`src/rtl/cache_fill_fsm_pkg.sv`:
```
// rtl/cache_fill_fsm_pkg.sv - shared state encoding and block geometry for the cache fill controller
package cache_fill_fsm_pkg;

    typedef enum logic {
        IDLE = 1'b0,
        FILL = 1'b1
    } fill_state_t;

    localparam int WORD_SHIFT      = 1;
    localparam int WORDS_PER_BLOCK = 8;

    function automatic int block_offset_mask(input int words);
        return (words << WORD_SHIFT) - 1;
    endfunction

    localparam int BLOCK_OFFSET_MASK = block_offset_mask(WORDS_PER_BLOCK);

endpackage

```
`src/rtl/cache_fill_fsm_if.sv`:
```
// rtl/cache_fill_fsm_if.sv - miss/memory/array handshake bundle between pipeline and fill controller
interface cache_fill_fsm_if #(
    parameter int ADDR_WIDTH = 16
);
    logic                  miss_detected;
    logic [ADDR_WIDTH-1:0] miss_address;
    logic                  memory_data_valid;
    logic                  fsm_busy;
    logic                  memory_read;
    logic [ADDR_WIDTH-1:0] memory_address;
    logic                  write_data_array;
    logic [ADDR_WIDTH-1:0] fill_address;
    logic                  write_tag_array;

    modport master (
        output miss_detected,
        output miss_address,
        output memory_data_valid,
        input  fsm_busy,
        input  memory_read,
        input  memory_address,
        input  write_data_array,
        input  fill_address,
        input  write_tag_array
    );

    modport slave (
        input  miss_detected,
        input  miss_address,
        input  memory_data_valid,
        output fsm_busy,
        output memory_read,
        output memory_address,
        output write_data_array,
        output fill_address,
        output write_tag_array
    );

endinterface

```
`src/rtl/fill_counter_4.sv`:
```
// rtl/fill_counter_4.sv - incrementing word counter with synchronous clear and enable
module fill_counter_4 #(
    parameter int CNT_WIDTH = 4
) (
    input  logic                 clk,
    input  logic                 rst,
    input  logic                 clear,
    input  logic                 en,
    output logic [CNT_WIDTH-1:0] count
);

    // Clear wins over enable so a new fill always starts from word zero.
    always_ff @(posedge clk) begin
        if (rst || clear) begin
            count <= '0;
        end else if (en) begin
            count <= count + CNT_WIDTH'(1);
        end
    end

endmodule

```
`src/rtl/cache_fill_fsm.sv`:
```
// rtl/cache_fill_fsm.sv - cache-miss block fill controller: issues word reads, strobes data and tag writes
module cache_fill_fsm
    import cache_fill_fsm_pkg::*;
#(
    parameter int ADDR_WIDTH      = 16,
    parameter int WORDS_PER_BLOCK = cache_fill_fsm_pkg::WORDS_PER_BLOCK,
    parameter int CNT_WIDTH       = 4
) (
    input logic             clk,
    input logic             rst,
    cache_fill_fsm_if.slave bus
);

    localparam int MASK_INT = (WORDS_PER_BLOCK == cache_fill_fsm_pkg::WORDS_PER_BLOCK)
                              ? BLOCK_OFFSET_MASK : block_offset_mask(WORDS_PER_BLOCK);
    localparam logic [ADDR_WIDTH-1:0] OFFSET_MASK = ADDR_WIDTH'(MASK_INT);
    localparam logic [CNT_WIDTH-1:0]  FULL_CNT    = CNT_WIDTH'(WORDS_PER_BLOCK);
    localparam logic [CNT_WIDTH-1:0]  LAST_WORD   = CNT_WIDTH'(WORDS_PER_BLOCK - 1);

    fill_state_t           state_q;
    fill_state_t           state_d;
    logic [ADDR_WIDTH-1:0] base_q;
    logic [CNT_WIDTH-1:0]  issue_cnt;
    logic [CNT_WIDTH-1:0]  recv_cnt;
    logic                  cnt_clear;
    logic                  issue_en;
    logic                  recv_en;

    function automatic logic [ADDR_WIDTH-1:0] word_offset(input logic [CNT_WIDTH-1:0] cnt);
        return ADDR_WIDTH'(cnt) << WORD_SHIFT;
    endfunction

    fill_counter_4 #(.CNT_WIDTH(CNT_WIDTH)) u_issue_cnt (
        .clk   (clk),
        .rst   (rst),
        .clear (cnt_clear),
        .en    (issue_en),
        .count (issue_cnt)
    );

    fill_counter_4 #(.CNT_WIDTH(CNT_WIDTH)) u_recv_cnt (
        .clk   (clk),
        .rst   (rst),
        .clear (cnt_clear),
        .en    (recv_en),
        .count (recv_cnt)
    );

    // Base is only captured from IDLE, so misses seen mid-fill never disturb it.
    always_ff @(posedge clk) begin
        if (rst) begin
            state_q <= IDLE;
            base_q  <= '0;
        end else begin
            state_q <= state_d;
            if (state_q == IDLE && bus.miss_detected) begin
                base_q <= bus.miss_address & ~OFFSET_MASK;
            end
        end
    end

    always_comb begin
        state_d              = state_q;
        cnt_clear            = 1'b0;
        issue_en             = 1'b0;
        recv_en              = 1'b0;
        bus.fsm_busy         = 1'b0;
        bus.memory_read      = 1'b0;
        bus.memory_address   = base_q;
        bus.write_data_array = 1'b0;
        bus.fill_address     = base_q;
        bus.write_tag_array  = 1'b0;

        case (state_q)
            IDLE: begin
                if (bus.miss_detected) begin
                    cnt_clear = 1'b1;
                    state_d   = FILL;
                end
            end
            FILL: begin
                bus.fsm_busy = 1'b1;
                // Requests and returns are tracked independently: memory may answer
                // while requests are still going out, with any spacing.
                if (issue_cnt < FULL_CNT) begin
                    bus.memory_read    = 1'b1;
                    bus.memory_address = base_q + word_offset(issue_cnt);
                    issue_en           = 1'b1;
                end
                if (bus.memory_data_valid) begin
                    bus.write_data_array = 1'b1;
                    bus.fill_address     = base_q + word_offset(recv_cnt);
                    recv_en              = 1'b1;
                    if (recv_cnt == LAST_WORD) begin
                        bus.write_tag_array = 1'b1;
                        state_d             = IDLE;
                    end
                end
            end
            default: state_d = IDLE;
        endcase
    end

endmodule

```
`src/flat_wrapper.sv`:
```
// flat-port wrapper written by rule: the top's interface ports become plain ports
module cache_fill_fsm_flat import cache_fill_fsm_pkg::*;
#(
    parameter int ADDR_WIDTH      = 16,
    parameter int WORDS_PER_BLOCK = cache_fill_fsm_pkg::WORDS_PER_BLOCK,
    parameter int CNT_WIDTH       = 4
)
  (clk, rst, bus_miss_detected, bus_miss_address, bus_memory_data_valid, bus_fsm_busy, bus_memory_read, bus_memory_address, bus_write_data_array, bus_fill_address, bus_write_tag_array);
  cache_fill_fsm_if #(.ADDR_WIDTH(ADDR_WIDTH)) bus_i ();
  input logic clk;
  input logic rst;
  input wire logic [$bits(bus_i.miss_detected)-1:0] bus_miss_detected;
  input wire logic [$bits(bus_i.miss_address)-1:0] bus_miss_address;
  input wire logic [$bits(bus_i.memory_data_valid)-1:0] bus_memory_data_valid;
  output wire logic [$bits(bus_i.fsm_busy)-1:0] bus_fsm_busy;
  output wire logic [$bits(bus_i.memory_read)-1:0] bus_memory_read;
  output wire logic [$bits(bus_i.memory_address)-1:0] bus_memory_address;
  output wire logic [$bits(bus_i.write_data_array)-1:0] bus_write_data_array;
  output wire logic [$bits(bus_i.fill_address)-1:0] bus_fill_address;
  output wire logic [$bits(bus_i.write_tag_array)-1:0] bus_write_tag_array;
  assign bus_i.miss_detected = bus_miss_detected;
  assign bus_i.miss_address = bus_miss_address;
  assign bus_i.memory_data_valid = bus_memory_data_valid;
  assign bus_fsm_busy = bus_i.fsm_busy;
  assign bus_memory_read = bus_i.memory_read;
  assign bus_memory_address = bus_i.memory_address;
  assign bus_write_data_array = bus_i.write_data_array;
  assign bus_fill_address = bus_i.fill_address;
  assign bus_write_tag_array = bus_i.write_tag_array;
  cache_fill_fsm #(.ADDR_WIDTH(ADDR_WIDTH), .WORDS_PER_BLOCK(WORDS_PER_BLOCK), .CNT_WIDTH(CNT_WIDTH)) u_core (.clk(clk), .rst(rst), .bus(bus_i));
endmodule
```
`config.mk`:
```
export PLATFORM = ihp-sg13g2
export DESIGN_NAME = cache_fill_fsm_flat
export DESIGN_NICKNAME = d
export VERILOG_FILES = /design/src/rtl/cache_fill_fsm_pkg.sv /design/src/rtl/cache_fill_fsm_if.sv /design/src/rtl/fill_counter_4.sv /design/src/rtl/cache_fill_fsm.sv /design/src/flat_wrapper.sv
export SDC_FILE = /design/constraint.sdc
export NUM_CORES = 1
export LEC_CHECK = 0
export ABC_CLOCK_PERIOD_IN_PS = 1000
export BUFFER_PORTS_ARGS = -buffer_cell sg13g2_buf_2
export CORE_ASPECT_RATIO = 0.9
export CORE_MARGIN = 30
export CORE_UTILIZATION = 30
export CTS_BUF_LIST = sg13g2_buf_4 sg13g2_buf_8
export CTS_CLUSTER_SIZE = 7
export DETAILED_ROUTE_END_ITERATION = 6
export HOLD_SLACK_MARGIN = 0.05
export PLACE_DENSITY = 0.64
export SKIP_LAST_GASP = 1
export SLEW_MARGIN = 40
export SYNTH_ARGS = -nofsm -noshare
export SYNTH_HDL_FRONTEND = slang
export SYNTH_SLANG_ARGS = --single-unit
```
`constraint.sdc`:
```
create_clock -name clk -period 1 [get_ports clk]
set_clock_uncertainty 0.2 [all_clocks]
set_input_delay 0.1 -clock clk [delete_from_list [all_inputs] [get_ports clk]]
set_output_delay 0.1 -clock clk [all_outputs]
set_load 0.02 [all_outputs]
```
# Word level (Yosys, flattened, before mapping)
# Cells that the tools add are included.
[word_totals]
output_inout_bits = 36
regBits = 21
in_bits = 20
[classes]
n_reduce_logical = 2
n_lt_le_gt_ge = 1
add_sub_neg = 4
n_eq_ne = 1
muxes = 17
n_bitwise = 1
[op_table]
columns = ["op", "n"]
rows = [
  ["$mux 16", 4],
  ["$add 16x5->16", 2],
  ["$mux 1", 12],
  ["$add 4x1->4 const B", 2],
  ["$eq 4x3->1 const B", 1],
  ["$lt 4x4->1 const B", 1],
  ["$pmux 1 s2", 1],
  ["$logic_and 1x1->1", 1],
  ["$logic_or 1x1->1", 1],
  ["$not 1->1", 1],
]

# Depth between registers and ports, before layout
# Gate-level depths: netlist of the first run.
[logic_depth]
ltp_word = 4
ltp_mapped = 5

# Hierarchy
# From an unflattened synthesis of the first run, not the netlist that was laid out.
[hier_totals]
hier_cells = 137
area_unflattened_um2 = 2148.2
[by_module_without_submodules]
columns = ["mod", "area_per_inst_um2", "seq_area_each_um2", "n_inst", "cells_per_inst"]
rows = [
  ["cache_fill_fsm", 1484.2, 636.9, 1, 105],
  ["fill_counter_4", 332.0, 196.0, 2, 16],
]

# Worst setup path before layout of the first run
# OpenSTA, ideal clock, no wires.
[synth_timing]
path_type = "reg-to-output"
start = "register u_core.base_q[5]"
end = "output port bus_fill_address[15]"
slack_ns = -0.294
stages_incl_launch_ff = 4
t_arrival_ns = 0.994
cell_sequence = "dfrbpq_1 nand4_1 nor4_2 xor2_1"
[synth_between]
elab_chain_cells = 3
[synth_rtl]
columns = ["element", "line_no", "text"]
rows = [
  ["start, declared", "cache_fill_fsm.sv:22", "logic [ADDR_WIDTH-1:0] base_q;"],
  ["start signal, assigned", "cache_fill_fsm.sv:57", "base_q <= bus.miss_address & ~OFFSET_MASK;"],
  ["$add 16x5->16", "cache_fill_fsm.sv:92", "bus.fill_address = base_q + word_offset(recv_cnt);"],
  ["$mux 16", "cache_fill_fsm.sv:90", "if (bus.memory_data_valid) begin"],
  ["$mux 16", "cache_fill_fsm.sv:74", "case (state_q)"],
  ["end, declared", "flat_wrapper.sv:19", "output wire logic [$bits(bus_i.fill_address)-1:0] bus_fill_address;"],
]
# Every way passes these cells.

# Worst setup path in the final report of the first run
[layout_timing]
start = "register u_core.state_q"
end = "output port bus_fill_address[11]"
[layout_between]
elab_chain_cells = 1
[layout_rtl]
columns = ["element", "line_no", "text"]
rows = [
  ["start, declared", "cache_fill_fsm.sv:20", "fill_state_t state_q;"],
  ["start signal, assigned", "cache_fill_fsm.sv:55", "state_q <= state_d;"],
  ["$mux 16", "cache_fill_fsm.sv:74", ""],
]
# Every way passes these cells.

==> results of run 1 <==
sequential cells by signal, summed over array words and instances (netlist names):
| name | count |
|---|---|
| u_core.u_issue_cnt.count | 4 |
| u_core.state_q | 1 |
| u_core.u_recv_cnt.count | 4 |
| u_core.base_q | 12 |
cell type report:
class / instances / area, um^2 / area share, %
inverters: 8 / 47.2 / 1.27
clock buffers: 5 / 72.6 / 1.96
tie cells: 23 / 167 / 4.50
repair buffers: 114 / 1340 / 36.1
flip-flops and latches: 21 / 1040 / 28.1
multi-input cells: 99 / 1030 / 27.6
clock inverters: 3 / 16.3 / 0.440
cell families after synthesis:
group                     Yosys count  synth area share, %
and+or+nand+nor                    65                 27.2
DFF                                21                 48.4
AOI/OAI and AO/OA                  17                 7.25
xor gates and xnor gates           17                 11.6
other                               2                0.683
buffers and inverters              16                 4.86
report_power, final:
group | switching (mW) | internal (mW)
clock | 0.208 | 0.193
sequential | 0.0150 | 1.18
combinational | 0.153 | 0.172
layer usage:
metal | GRT usage (%) | routed length, um
Metal2 | 9.34 | 3370
Metal3 | 6.29 | 2570
Metal4 | 0 | 53
Metal5 | 0 | 0
how the worst min path moves through the flow:
stage | from | endpoint | slack, ps | cells after the start
3_5_place_dp | bus_miss_address[14] | u_core.base_q[14] | 80 | 3
6_report | bus_miss_detected | u_core.base_q[11] | 70 | 5
4_1_cts | bus_miss_detected | u_core.base_q[14] | 80 | 5
5_1_grt | bus_miss_detected | u_core.base_q[14] | 80 | 5
2_1_floorplan | rst | u_core.base_q[7] | -50 | 1
3_3_place_gp | bus_miss_address[15] | u_core.base_q[15] | 70 | 3
layout by cell type (no fill, tap or decap), types with 2 or more instances in the layout:
cell type and count:
buf_2 50, buf_1 31, nand2_1 26, tiehi 21, a21oi_1 15, dlygate4sd3_1 14, buf_8 14, dfrbpq_1 14
xnor2_1 10, inv_1 9, buf_4 9, xor2_1 7, dfrbpq_2 7, nand4_1 6, nor2_1 6, and2_1 4
nand3_1 4, nor3_2 3, nand2b_1 2, inv_2 2, nor4_2 2, nor3_1 2, nand2_2 2, or3_1 2
o21ai_1 2, tielo 2
repair_timing:
item,in CTS,in global routing
setup buffers,7,12
resized for setup,11,33
endpoints found under the hold margin,13,0
pin swaps,5,20
hold buffers,14,0
gates cloned,0,0
setup endpoints to repair,30,42
per-stage QoR:
| stage | setup slack (ps) | cell area (um^2) | instances |
|---|---|---|---|
| finish | -363 | 3710 | 273 |
| global route | -450 | 3710 | 273 |
| CTS | -357 | 3390 | 265 |
| detailed placement | -168 | 2970 | 236 |
| global placement | -145 | 2970 | 236 |
| floorplan | -218 | 2330 | 159 |
tightest hold or removal path: cells and delay by family:
family,cells,cell delay (ps)
buf+inv,2,160
simple gates,2,130
compound gates,1,50
==> metrics.md, run 1 <==
| Metric | Value |
|---|---|
| Worst setup path endpoint | bus_fill_address[11] |
| Synth top area share | 48.4% |
| Reg-to-reg setup timing slack | -160 ps |
| CP max stage delay | 200 ps |
| Total gr overflow | 0 |
| Core area | 7010 um^2 |
| Vias in the first global route | 1322 |
| Largest net degree at the start of global routing | 9 |
| Cell taking the most area after synthesis | dfrbpq_1 |
| Synthesized flop and latch total | 21 |
| Fin. Hold Viols | 0 |
| Fmax | 0.734 GHz |
| Worst setup SP type | flip-flop |
| Peak VDD IR | 6350 uV |
| # IOs | 56 |
| RSZ-0062 raised after global routing | true |
| Final setup viols | 27 |
| # port buffers | 49 |
| Routability congestion estimate | 0.523 |
| Fin. max-slew vios | 0 |
| Failing checks | negative setup slack |
| DR DRC count | 0 |
| Top_reg_cell synth | dfrbpq_1 |
| Diode count | 0 |
| Post-Syn Area | 2130 um^2 |
| Max_cap viols | 0 |
| GRT Overall Usage | 3.83% |
| Drt initial violations | 28 |
| Crit end category | output port |
| Crit path depth | 5 |
| H-tree depth | 2 |
| Share of cells above drive strength 1 | 34.8% |
| Synth top area cells | dfrbpq_1, nand2_1, xnor2_1, a21oi_1, xor2_1 |
| Worst-Margin Slew | 155 ps |
| Row count | 21 |
| Final min period | 1360 ps |
| Worst hold slack | 66.9 ps |
| Crit-path max FO | 7 |
| R2R Path End | u_core.u_issue_cnt.count[1] |
| Status | finished with violations |
| Max-slew headroom | 93.8% |
| Hold Crit Class | input port to flip-flop |
| Setup TNS | -5810 ps |
| Mean routed wirelength per cell | 21.9 um |
| Via Count | 1265 |
| Die Area | 20800 um^2 |
| Maximum clock path buffer count | 2 |
| Initial core utilization | 30.3% |
| Final ANT Viol Nets | 0 |
| Cell count of the worst reg-to-reg path | 8 |
| LEAKAGE | 233 nW |
| Max-fanout violation count | 0 |
| Layout area overhead | 74.5% |
| Fillers | 411 |
| HPWL after detailed placement | 4720 um |
| Count leader, synth | nand2_1 |
| Final WS setup | -363 ps |
| Worst r2r src | u_core.state_q |
| Post-synth top cells | nand2_1, dfrbpq_1, a21oi_1, xnor2_1, inv_1 |
| Clk sinks | 21 |
| Synth Area per Inst | 15.4 um^2 |
| Total Power | 1.92 mW |
| Fin crit share | 136% |
| Worst skew pair latency | 200 ps |
| Yosys cell types | 22 |
| CTS tree | done |
| Util after Layout | 52.9% |
| Clk pin slew, worst setup/hold paths | 50 ps |
| Seq/Total Area, Yosys | 48.4% |
| Worst Path Buf+Inv | 2 |
| Die width | 149 um |
| Setup crit start | u_core.state_q |
| Crit path DAT | 1060 ps |
| Cell family with most CP delay | simple AND/OR/NAND/NOR gates |
| Final net count | 292 |
| Die height | 140 um |
| First-pass GRT wire length | 8650 um |
| Initial antenna violation count | 0 |
| Cells after Synth | 138 |
| Crit path cell chain | nand4_1 > buf_4 > nor3_1 > xor2_1 > buf_2 |
| DR vias/cell | 4.63 |
| DRT Wirelength | 5990 um |
| Crit-path slowest cell | dfrbpq_2 |
| Kind of critical path | flip-flop to output port |
| Tap cells | 0 |
| TritonRoute pass-1 iters | 4 |
| Root Driver | buf_4 |
| Cts bufs inserted | 5 |
| Worst path required time | 700 ps |
| Pwr/cell area | 518 nW/um^2 |
| Yosys warns | 1 |
No activity file was read; power rests on OpenSTA's default activity.
==> run 2: changes to the inputs <==
--- a/config.mk
+++ b/config.mk
@@ -9,12 +9,12 @@
 export BUFFER_PORTS_ARGS = -buffer_cell sg13g2_buf_2
 export CORE_ASPECT_RATIO = 0.9
 export CORE_MARGIN = 30
-export CORE_UTILIZATION = 30
+export CORE_UTILIZATION = 45
 export CTS_BUF_LIST = sg13g2_buf_4 sg13g2_buf_8
 export CTS_CLUSTER_SIZE = 7
 export DETAILED_ROUTE_END_ITERATION = 6
 export HOLD_SLACK_MARGIN = 0.05
-export PLACE_DENSITY = 0.64
+export PLACE_DENSITY = 0.87
 export SKIP_LAST_GASP = 1
 export SLEW_MARGIN = 40
 export SYNTH_ARGS = -nofsm -noshare
==> run 2 against run 1 <==
The run still ends with negative setup slack unresolved. Wire length shrank 3.5%. Design area shrank 6.7%. Sequential power is essentially flat. Final cell count shrank 3.7%. Hold slack is essentially flat. Fmax grew 2.4%. Global-route usage grew 0.97 points. Non-clock buffer count shrank 10. Worst setup slack gained 32 ps. Highest routed layer unchanged.
==> metrics.md, run 2 (synthesis results as in run 1) <==
| Metric | Value |
|---|---|
| Status | finished with violations (unchanged) |
| Failing checks | negative setup slack (unchanged) |
| Clk sinks | 21 (unchanged) |
| Flop pwr share | 63.9% (was 62.2%) |
| GRT Overall Usage | 4.80% (was 3.83%) |
| Die height | 125 um (was 140 um) |
| Internal | 1.51 mW (was 1.54 mW) |
| Sw frac | 19.1% (was 19.6%) |
| Final setup viols | 31 (was 27) |
| Diode count | 0 (unchanged) |
| Sw Pwr | 0.358 mW (was 0.376 mW) |
| Cell family with most CP delay | buffers and inverters (was simple AND/OR/NAND/NOR gates) |
| Final WS setup | -331 ps (was -363 ps) |
| Crit path DAT | 1030 ps (was 1060 ps) |
| H-tree depth | 2 (unchanged) |
| Crit-path slowest cell | dfrbpq_2 (unchanged) |
| Fin crit share | 133% (was 136%) |
| Maximum clock path buffer count | 2 (unchanged) |
| Layout Cells excl Fill | 263 (was 273) |
| LEAKAGE | 100 nW (was 233 nW) |
| Commonest cells after routing, fill and taps aside | buf_2, buf_1, nand2_1 (unchanged) |
| Cts bufs inserted | 5 (unchanged) |
| Initial antenna violation count | 0 (unchanged) |
| Peak VDD IR | 5660 uV (was 6350 uV) |
| Fmax | 0.751 GHz (was 0.734 GHz) |
| Core area | 4630 um^2 (was 7010 um^2) |
| Clock share of power | 20.7% (was 20.9%) |
| Fin. Hold Viols | 0 (unchanged) |
| Drt initial violations | 55 (was 28) |
| Most common cell after layout, fill and taps aside | buf_2 (unchanged) |
| Largest net degree at the start of global routing | 9 (unchanged) |
| Routability congestion estimate | 0.561 (was 0.523) |
| Final min period | 1330 ps (was 1360 ps) |
| Total Power | 1.87 mW (was 1.92 mW) |
| Max FFs per register | 12 (unchanged) |
| Worst setup SP type | flip-flop (unchanged) |
| Die Area | 16600 um^2 (was 20800 um^2) |
| Row count | 17 (was 21) |
| Initial core utilization | 46.0% (was 30.3%) |
| DR vias/cell | 4.89 (was 4.63) |
| Fillers | 208 (was 411) |
| DRT Wirelength | 5780 um (was 5990 um) |
| Max-slew headroom | 94.0% (was 93.8%) |
| RSZ-0062 raised after global routing | true (unchanged) |
| Largest registers | u_core.base_q: 12 flops, u_core.u_issue_cnt.count: 4 flops, u_core.u_recv_cnt.count: 4 flops (unchanged) |
| Mean routed wirelength per cell | 22.0 um (was 21.9 um) |
| Crit path cell chain | nand4_1 > buf_4 > buf_1 > nor3_2 > xor2_1 > buf_2 (was nand4_1 > buf_4 > nor3_1 > xor2_1 > buf_2) |
| Worst Path Buf+Inv | 3 (was 2) |
| Crit-path max FO | 7 (unchanged) |
| TritonRoute pass-1 iters | 4 (unchanged) |
| Total gr overflow | 0 (unchanged) |
| Die width | 132 um (was 149 um) |
| Final ANT Viol Nets | 0 (unchanged) |
| Worst path required time | 700 ps (about the same) |
| Crit end category | output port (unchanged) |
| Final net count | 282 (was 292) |
| Max_cap viols | 0 (unchanged) |
| Worst skew pair latency | 190 ps (was 200 ps) |
| CTS tree | done (unchanged) |
| # IOs | 56 (unchanged) |
| HPWL after detailed placement | 4480 um (was 4720 um) |
| Logic gate share of total power | 15.4% (was 16.9%) |
| Layout area overhead | 62.7% (was 74.5%) |
| Fin. max-slew vios | 0 (unchanged) |
| First-pass GRT wire length | 8700 um (was 8650 um) |
| Placed insts | 232 (was 236) |
| DR DRC count | 0 (unchanged) |
| Clk pin slew, worst setup/hold paths | 50 ps (about the same) |
| Share of cells above drive strength 1 | 34.2% (was 34.8%) |
| Vias in the first global route | 1332 (was 1322) |
| Biggest register | u_core.base_q (unchanged) |
| Tap cells | 0 (unchanged) |
| Root Driver | buf_4 (unchanged) |
| Hold Crit Class | input port to flip-flop (unchanged) |
| Footprint of the multi-input gates | 1030 um^2 (about the same) |
| # port buffers | 49 (unchanged) |
| Util after Layout | 74.8% (was 52.9%) |
| Via Count | 1285 (was 1265) |
| FF/Latch Area | 1040 um^2 (unchanged) |
| Worst-Margin Slew | 151 ps (was 155 ps) |
| Pwr/cell area | 540 nW/um^2 (was 518 nW/um^2) |
| CP max stage delay | 210 ps (was 200 ps) |
| Max-fanout violation count | 0 (unchanged) |
| Kind of critical path | flip-flop to output port (unchanged) |
==> run 2: cell count changes in the layout (fill, tap and decap cells not counted), sizes merged <==
cell,previous run,this run
buf,105,95
==> run 2: tightest hold or removal path, stage by stage <==
cell and delay, ps:
buf_2 70, nand2b_2 70, buf_8 90, nand2_1 40
a21oi_1 50
==> run 2: power groups by stage <==
stage	Clock (mW)	Combinational [mW]	Sequential, mW
2_1_floorplan	0	0.104	1.23
3_3_place_gp	0	0.232	1.21
3_5_place_dp	0	0.234	1.21
4_1_cts	0.397	0.278	1.19
5_1_grt	0.435	0.314	1.20
6_report	0.386	0.289	1.19
==> run 2: metal layers <==
metal | GRT usage (%) | wire length [um] | vias to the layer above
Metal2 | 10.6 | 2900 | 580
Metal3 | 8.81 | 2820 | 16
Metal4 | 0 | 54 | 0
Metal5 | 0 | 0 | -
Metal1 | - | - | 689
==> run 2: per-stage QoR <==
| step | hold WS [ps] | area [um^2] | worst slack (ps) | TNS, ps |
|---|---|---|---|---|
| 3_3_place_gp | 74.5 | 2960 | -128 | -1000 |
| 5_1_grt | 69.7 | 3460 | -437 | -7880 |
| 6_report | 66.5 | 3460 | -331 | -4870 |
| 3_5_place_dp | 73.5 | 2960 | -122 | -1160 |
| 4_1_cts | 55.0 | 3360 | -331 | -4920 |
| 2_1_floorplan | -47.3 | 2330 | -218 | -1510 |
==> run 2: path summary, 6_finish.rpt <==
check | slack [ps] | cells past startpoint | to | start
max | -330 | 6 | bus_fill_address[11] | u_core.state_q
min | 70 | 5 | u_core.base_q[11] | bus_miss_detected
max reg2reg | -70 | 6 | u_core.u_recv_cnt.count[3] | u_core.state_q
min reg2reg | 100 | 2 | u_core.u_issue_cnt.count[3] | u_core.u_issue_cnt.count[3]
==> run 2: cell type report <==
type | count | share of cell area (%)
multi-input cells | 99 | 29.8
flip-flops and latches | 21 | 30.1
clock inverters | 3 | 0.472
tie cells | 23 | 4.82
clock buffers | 5 | 2.10
inverters | 8 | 1.36
repair buffers | 104 | 31.3
==> run 2: what timing repair did <==
| action | 4_1_cts | 5_1_grt |
|---|---|---|
| setup buffers | 4 | 6 |
| hold endpoints to repair | 13 | 0 |
| pin swaps | 12 | 12 |
| hold buffers | 14 | 0 |
| resized for setup | 12 | 11 |
| endpoints found under the setup margin | 38 | 43 |
==> run 3: changes to the inputs <==
--- a/config.mk
+++ b/config.mk
@@ -15,6 +15,7 @@
 export DETAILED_ROUTE_END_ITERATION = 6
 export HOLD_SLACK_MARGIN = 0.05
 export PLACE_DENSITY = 0.87
+export RECOVER_POWER = 100
 export SKIP_LAST_GASP = 1
 export SLEW_MARGIN = 40
 export SYNTH_ARGS = -nofsm -noshare
==> run 3 against run 2 <==
The run still ends with negative setup slack unresolved. Non-clock buffer count unchanged. Register-to-register slack about the same. Worst setup slack about the same. Design area decreased by 0.37%. First-iteration DRC count decreased by 5.5%. Combinational power decreased by 1%. Flip-flop and latch count unchanged. Final cell count unchanged. Critical path type unchanged. Critical endpoint unchanged. Highest routed layer unchanged.
==> metrics.md, run 3 (synthesis results as in run 1) <==
| Metric | Value |
|---|---|
| DR DRC count | 0 (unchanged) |
| Initial core utilization | 46.0% (unchanged) |
| RSZ-0062 raised after global routing | true (unchanged) |
| Cell family with most CP delay | buffers and inverters (unchanged) |
| Fin. Hold Viols | 0 (unchanged) |
| Die Area | 16600 um^2 (unchanged) |
| Crit-path max FO | 7 (unchanged) |
| LEAKAGE | 99.7 nW (was 100 nW) |
| Final min period | 1330 ps (about the same) |
| Share of cells above drive strength 1 | 31.6% (was 34.2%) |
| Peak VDD IR | 5660 uV (about the same) |
| Final ANT Viol Nets | 0 (unchanged) |
| Clk sinks | 21 (unchanged) |
| Biggest register | u_core.base_q (unchanged) |
| Hold Crit Class | input port to flip-flop (unchanged) |
| Maximum clock path buffer count | 2 (unchanged) |
| Largest net degree at the start of global routing | 9 (unchanged) |
| GRT Overall Usage | 4.80% (unchanged) |
| Layout area overhead | 62.1% (was 62.7%) |
| TritonRoute pass-1 iters | 4 (unchanged) |
| Routability congestion estimate | 0.561 (unchanged) |
| Max FFs per register | 12 (unchanged) |
| Mean routed wirelength per cell | 22.0 um (about the same) |
| H-tree depth | 2 (unchanged) |
| Most common cell after layout, fill and taps aside | buf_2 (unchanged) |
| Fin crit share | 133% (about the same) |
| Largest registers | u_core.base_q: 12 flops, u_core.u_issue_cnt.count: 4 flops, u_core.u_recv_cnt.count: 4 flops (unchanged) |
| Root Driver | buf_4 (unchanged) |
| Worst-Margin Slew | 151 ps (about the same) |
| Fin. max-slew vios | 0 (unchanged) |
| Fillers | 214 (was 208) |
| DR vias/cell | 4.94 (was 4.89) |
| Reg-to-reg setup timing slack | -70 ps (about the same) |
| Kind of critical path | flip-flop to output port (unchanged) |
| Diode count | 0 (unchanged) |
| Core area | 4630 um^2 (unchanged) |
| First-pass GRT wire length | 8700 um (unchanged) |
| CP max stage delay | 210 ps (about the same) |
| Clk pin slew, worst setup/hold paths | 50 ps (about the same) |
| Worst setup SP type | flip-flop (unchanged) |
| CTS tree | done (unchanged) |
| Die height | 125 um (unchanged) |
| Max-fanout violation count | 0 (unchanged) |
| Crit end category | output port (unchanged) |
| Max-slew headroom | 94.0% (about the same) |
| Vias in the first global route | 1332 (unchanged) |
| Final setup viols | 31 (unchanged) |
| Status | finished with violations (unchanged) |
| Worst Path Buf+Inv | 3 (unchanged) |
| Final WS setup | -330 ps (was -331 ps) |
| DRT Wirelength | 5770 um (was 5780 um) |
| Setup TNS | -4840 ps (was -4870 ps) |
| Commonest cells after routing, fill and taps aside | buf_2, buf_1, nand2_1 (unchanged) |
| Failing checks | negative setup slack (unchanged) |
| Pwr/cell area | 541 nW/um^2 (was 540 nW/um^2) |
| FF/Latch Area | 1040 um^2 (unchanged) |
| Row count | 17 (unchanged) |
| HPWL after detailed placement | 4480 um (unchanged) |
| Crit-path slowest cell | dfrbpq_2 (unchanged) |
| Total Power | 1.86 mW (was 1.87 mW) |
| Worst skew pair latency | 190 ps (about the same) |
| Drt initial violations | 52 (was 55) |
| Initial antenna violation count | 0 (unchanged) |
| Die width | 132 um (unchanged) |
| Fmax | 0.752 GHz (was 0.751 GHz) |
| Worst path required time | 700 ps (about the same) |
| Cts bufs inserted | 5 (unchanged) |
| Total gr overflow | 0 (unchanged) |
| Final net count | 282 (unchanged) |
| Via Count | 1298 (was 1285) |
| Max_cap viols | 0 (unchanged) |
| Tap cells | 0 (unchanged) |
| Crit path cell chain | nand4_1 > buf_4 > buf_1 > nor3_2 > xor2_1 > buf_2 (unchanged) |
| Footprint of the multi-input gates | 1030 um^2 (unchanged) |
| Crit path DAT | 1030 ps (about the same) |
| # IOs | 56 (unchanged) |
| # port buffers | 49 (unchanged) |
-- run 3: cell types whose count changed in the layout (fill, tap and decap cells not counted) --
cell and change:
buf_1 +7, buf_2 -7
-- run 3: what timing repair did --
action	in CTS	in global routing
hold buffers	14	0
setup buffers	4	6
pin swaps	12	12
endpoints found under the setup margin	38	43
resized for setup	12	11
hold endpoints to repair	13	0
-- run 3: worst paths after layout --
check / from / end / depth (start not counted)
max: u_core.state_q / bus_fill_address[11] / 6
min: bus_miss_detected / u_core.base_q[11] / 5
max reg2reg: u_core.state_q / u_core.u_recv_cnt.count[3] / 6
min reg2reg: u_core.u_issue_cnt.count[3] / u_core.u_issue_cnt.count[3] / 2
-- run 3: routing by layer --
metal / up-vias / global-route usage [%] / wire [um]
Metal5: - / 0 / 0
Metal4: 0 / 0 / 75
Metal3: 21 / 8.81 / 2810
Metal2: 587 / 10.6 / 2890
Metal1: 690 / - / -
-- run 3: final cells by class --
cell class / count / share of cell area [%]
repair buffers: 104 / 31.1
flip-flops and latches: 21 / 30.2
multi-input cells: 99 / 29.9
tie cells: 23 / 4.84
clock buffers: 5 / 2.11
inverters: 8 / 1.37
clock inverters: 3 / 0.474
-- run 3: through the flow --
stage,instance area (um^2),cells,util [%],hold WS [ps],worst slack (ps)
after detailed placement,2960,232,63.9,73.5,-122
after floorplan,2330,159,-,-47.3,-218
after global routing,3450,263,74.5,69.7,-437
after CTS,3360,258,72.7,55.0,-331
after global placement,2960,232,63.9,74.5,-128
final,3450,263,74.5,69.8,-330
-- run 3: where the power goes --
part	internal [mW]	switching, mW	total (mW)
clock	0.193	0.191	0.385
combinational	0.136	0.149	0.285
sequential	1.18	0.0154	1.19
-- run 3: tightest hold or removal path, cell delays in order --
cell	delay, ps
buf_2	70
nand2b_2	70
buf_8	90
nand2_1	40
a21oi_1	50
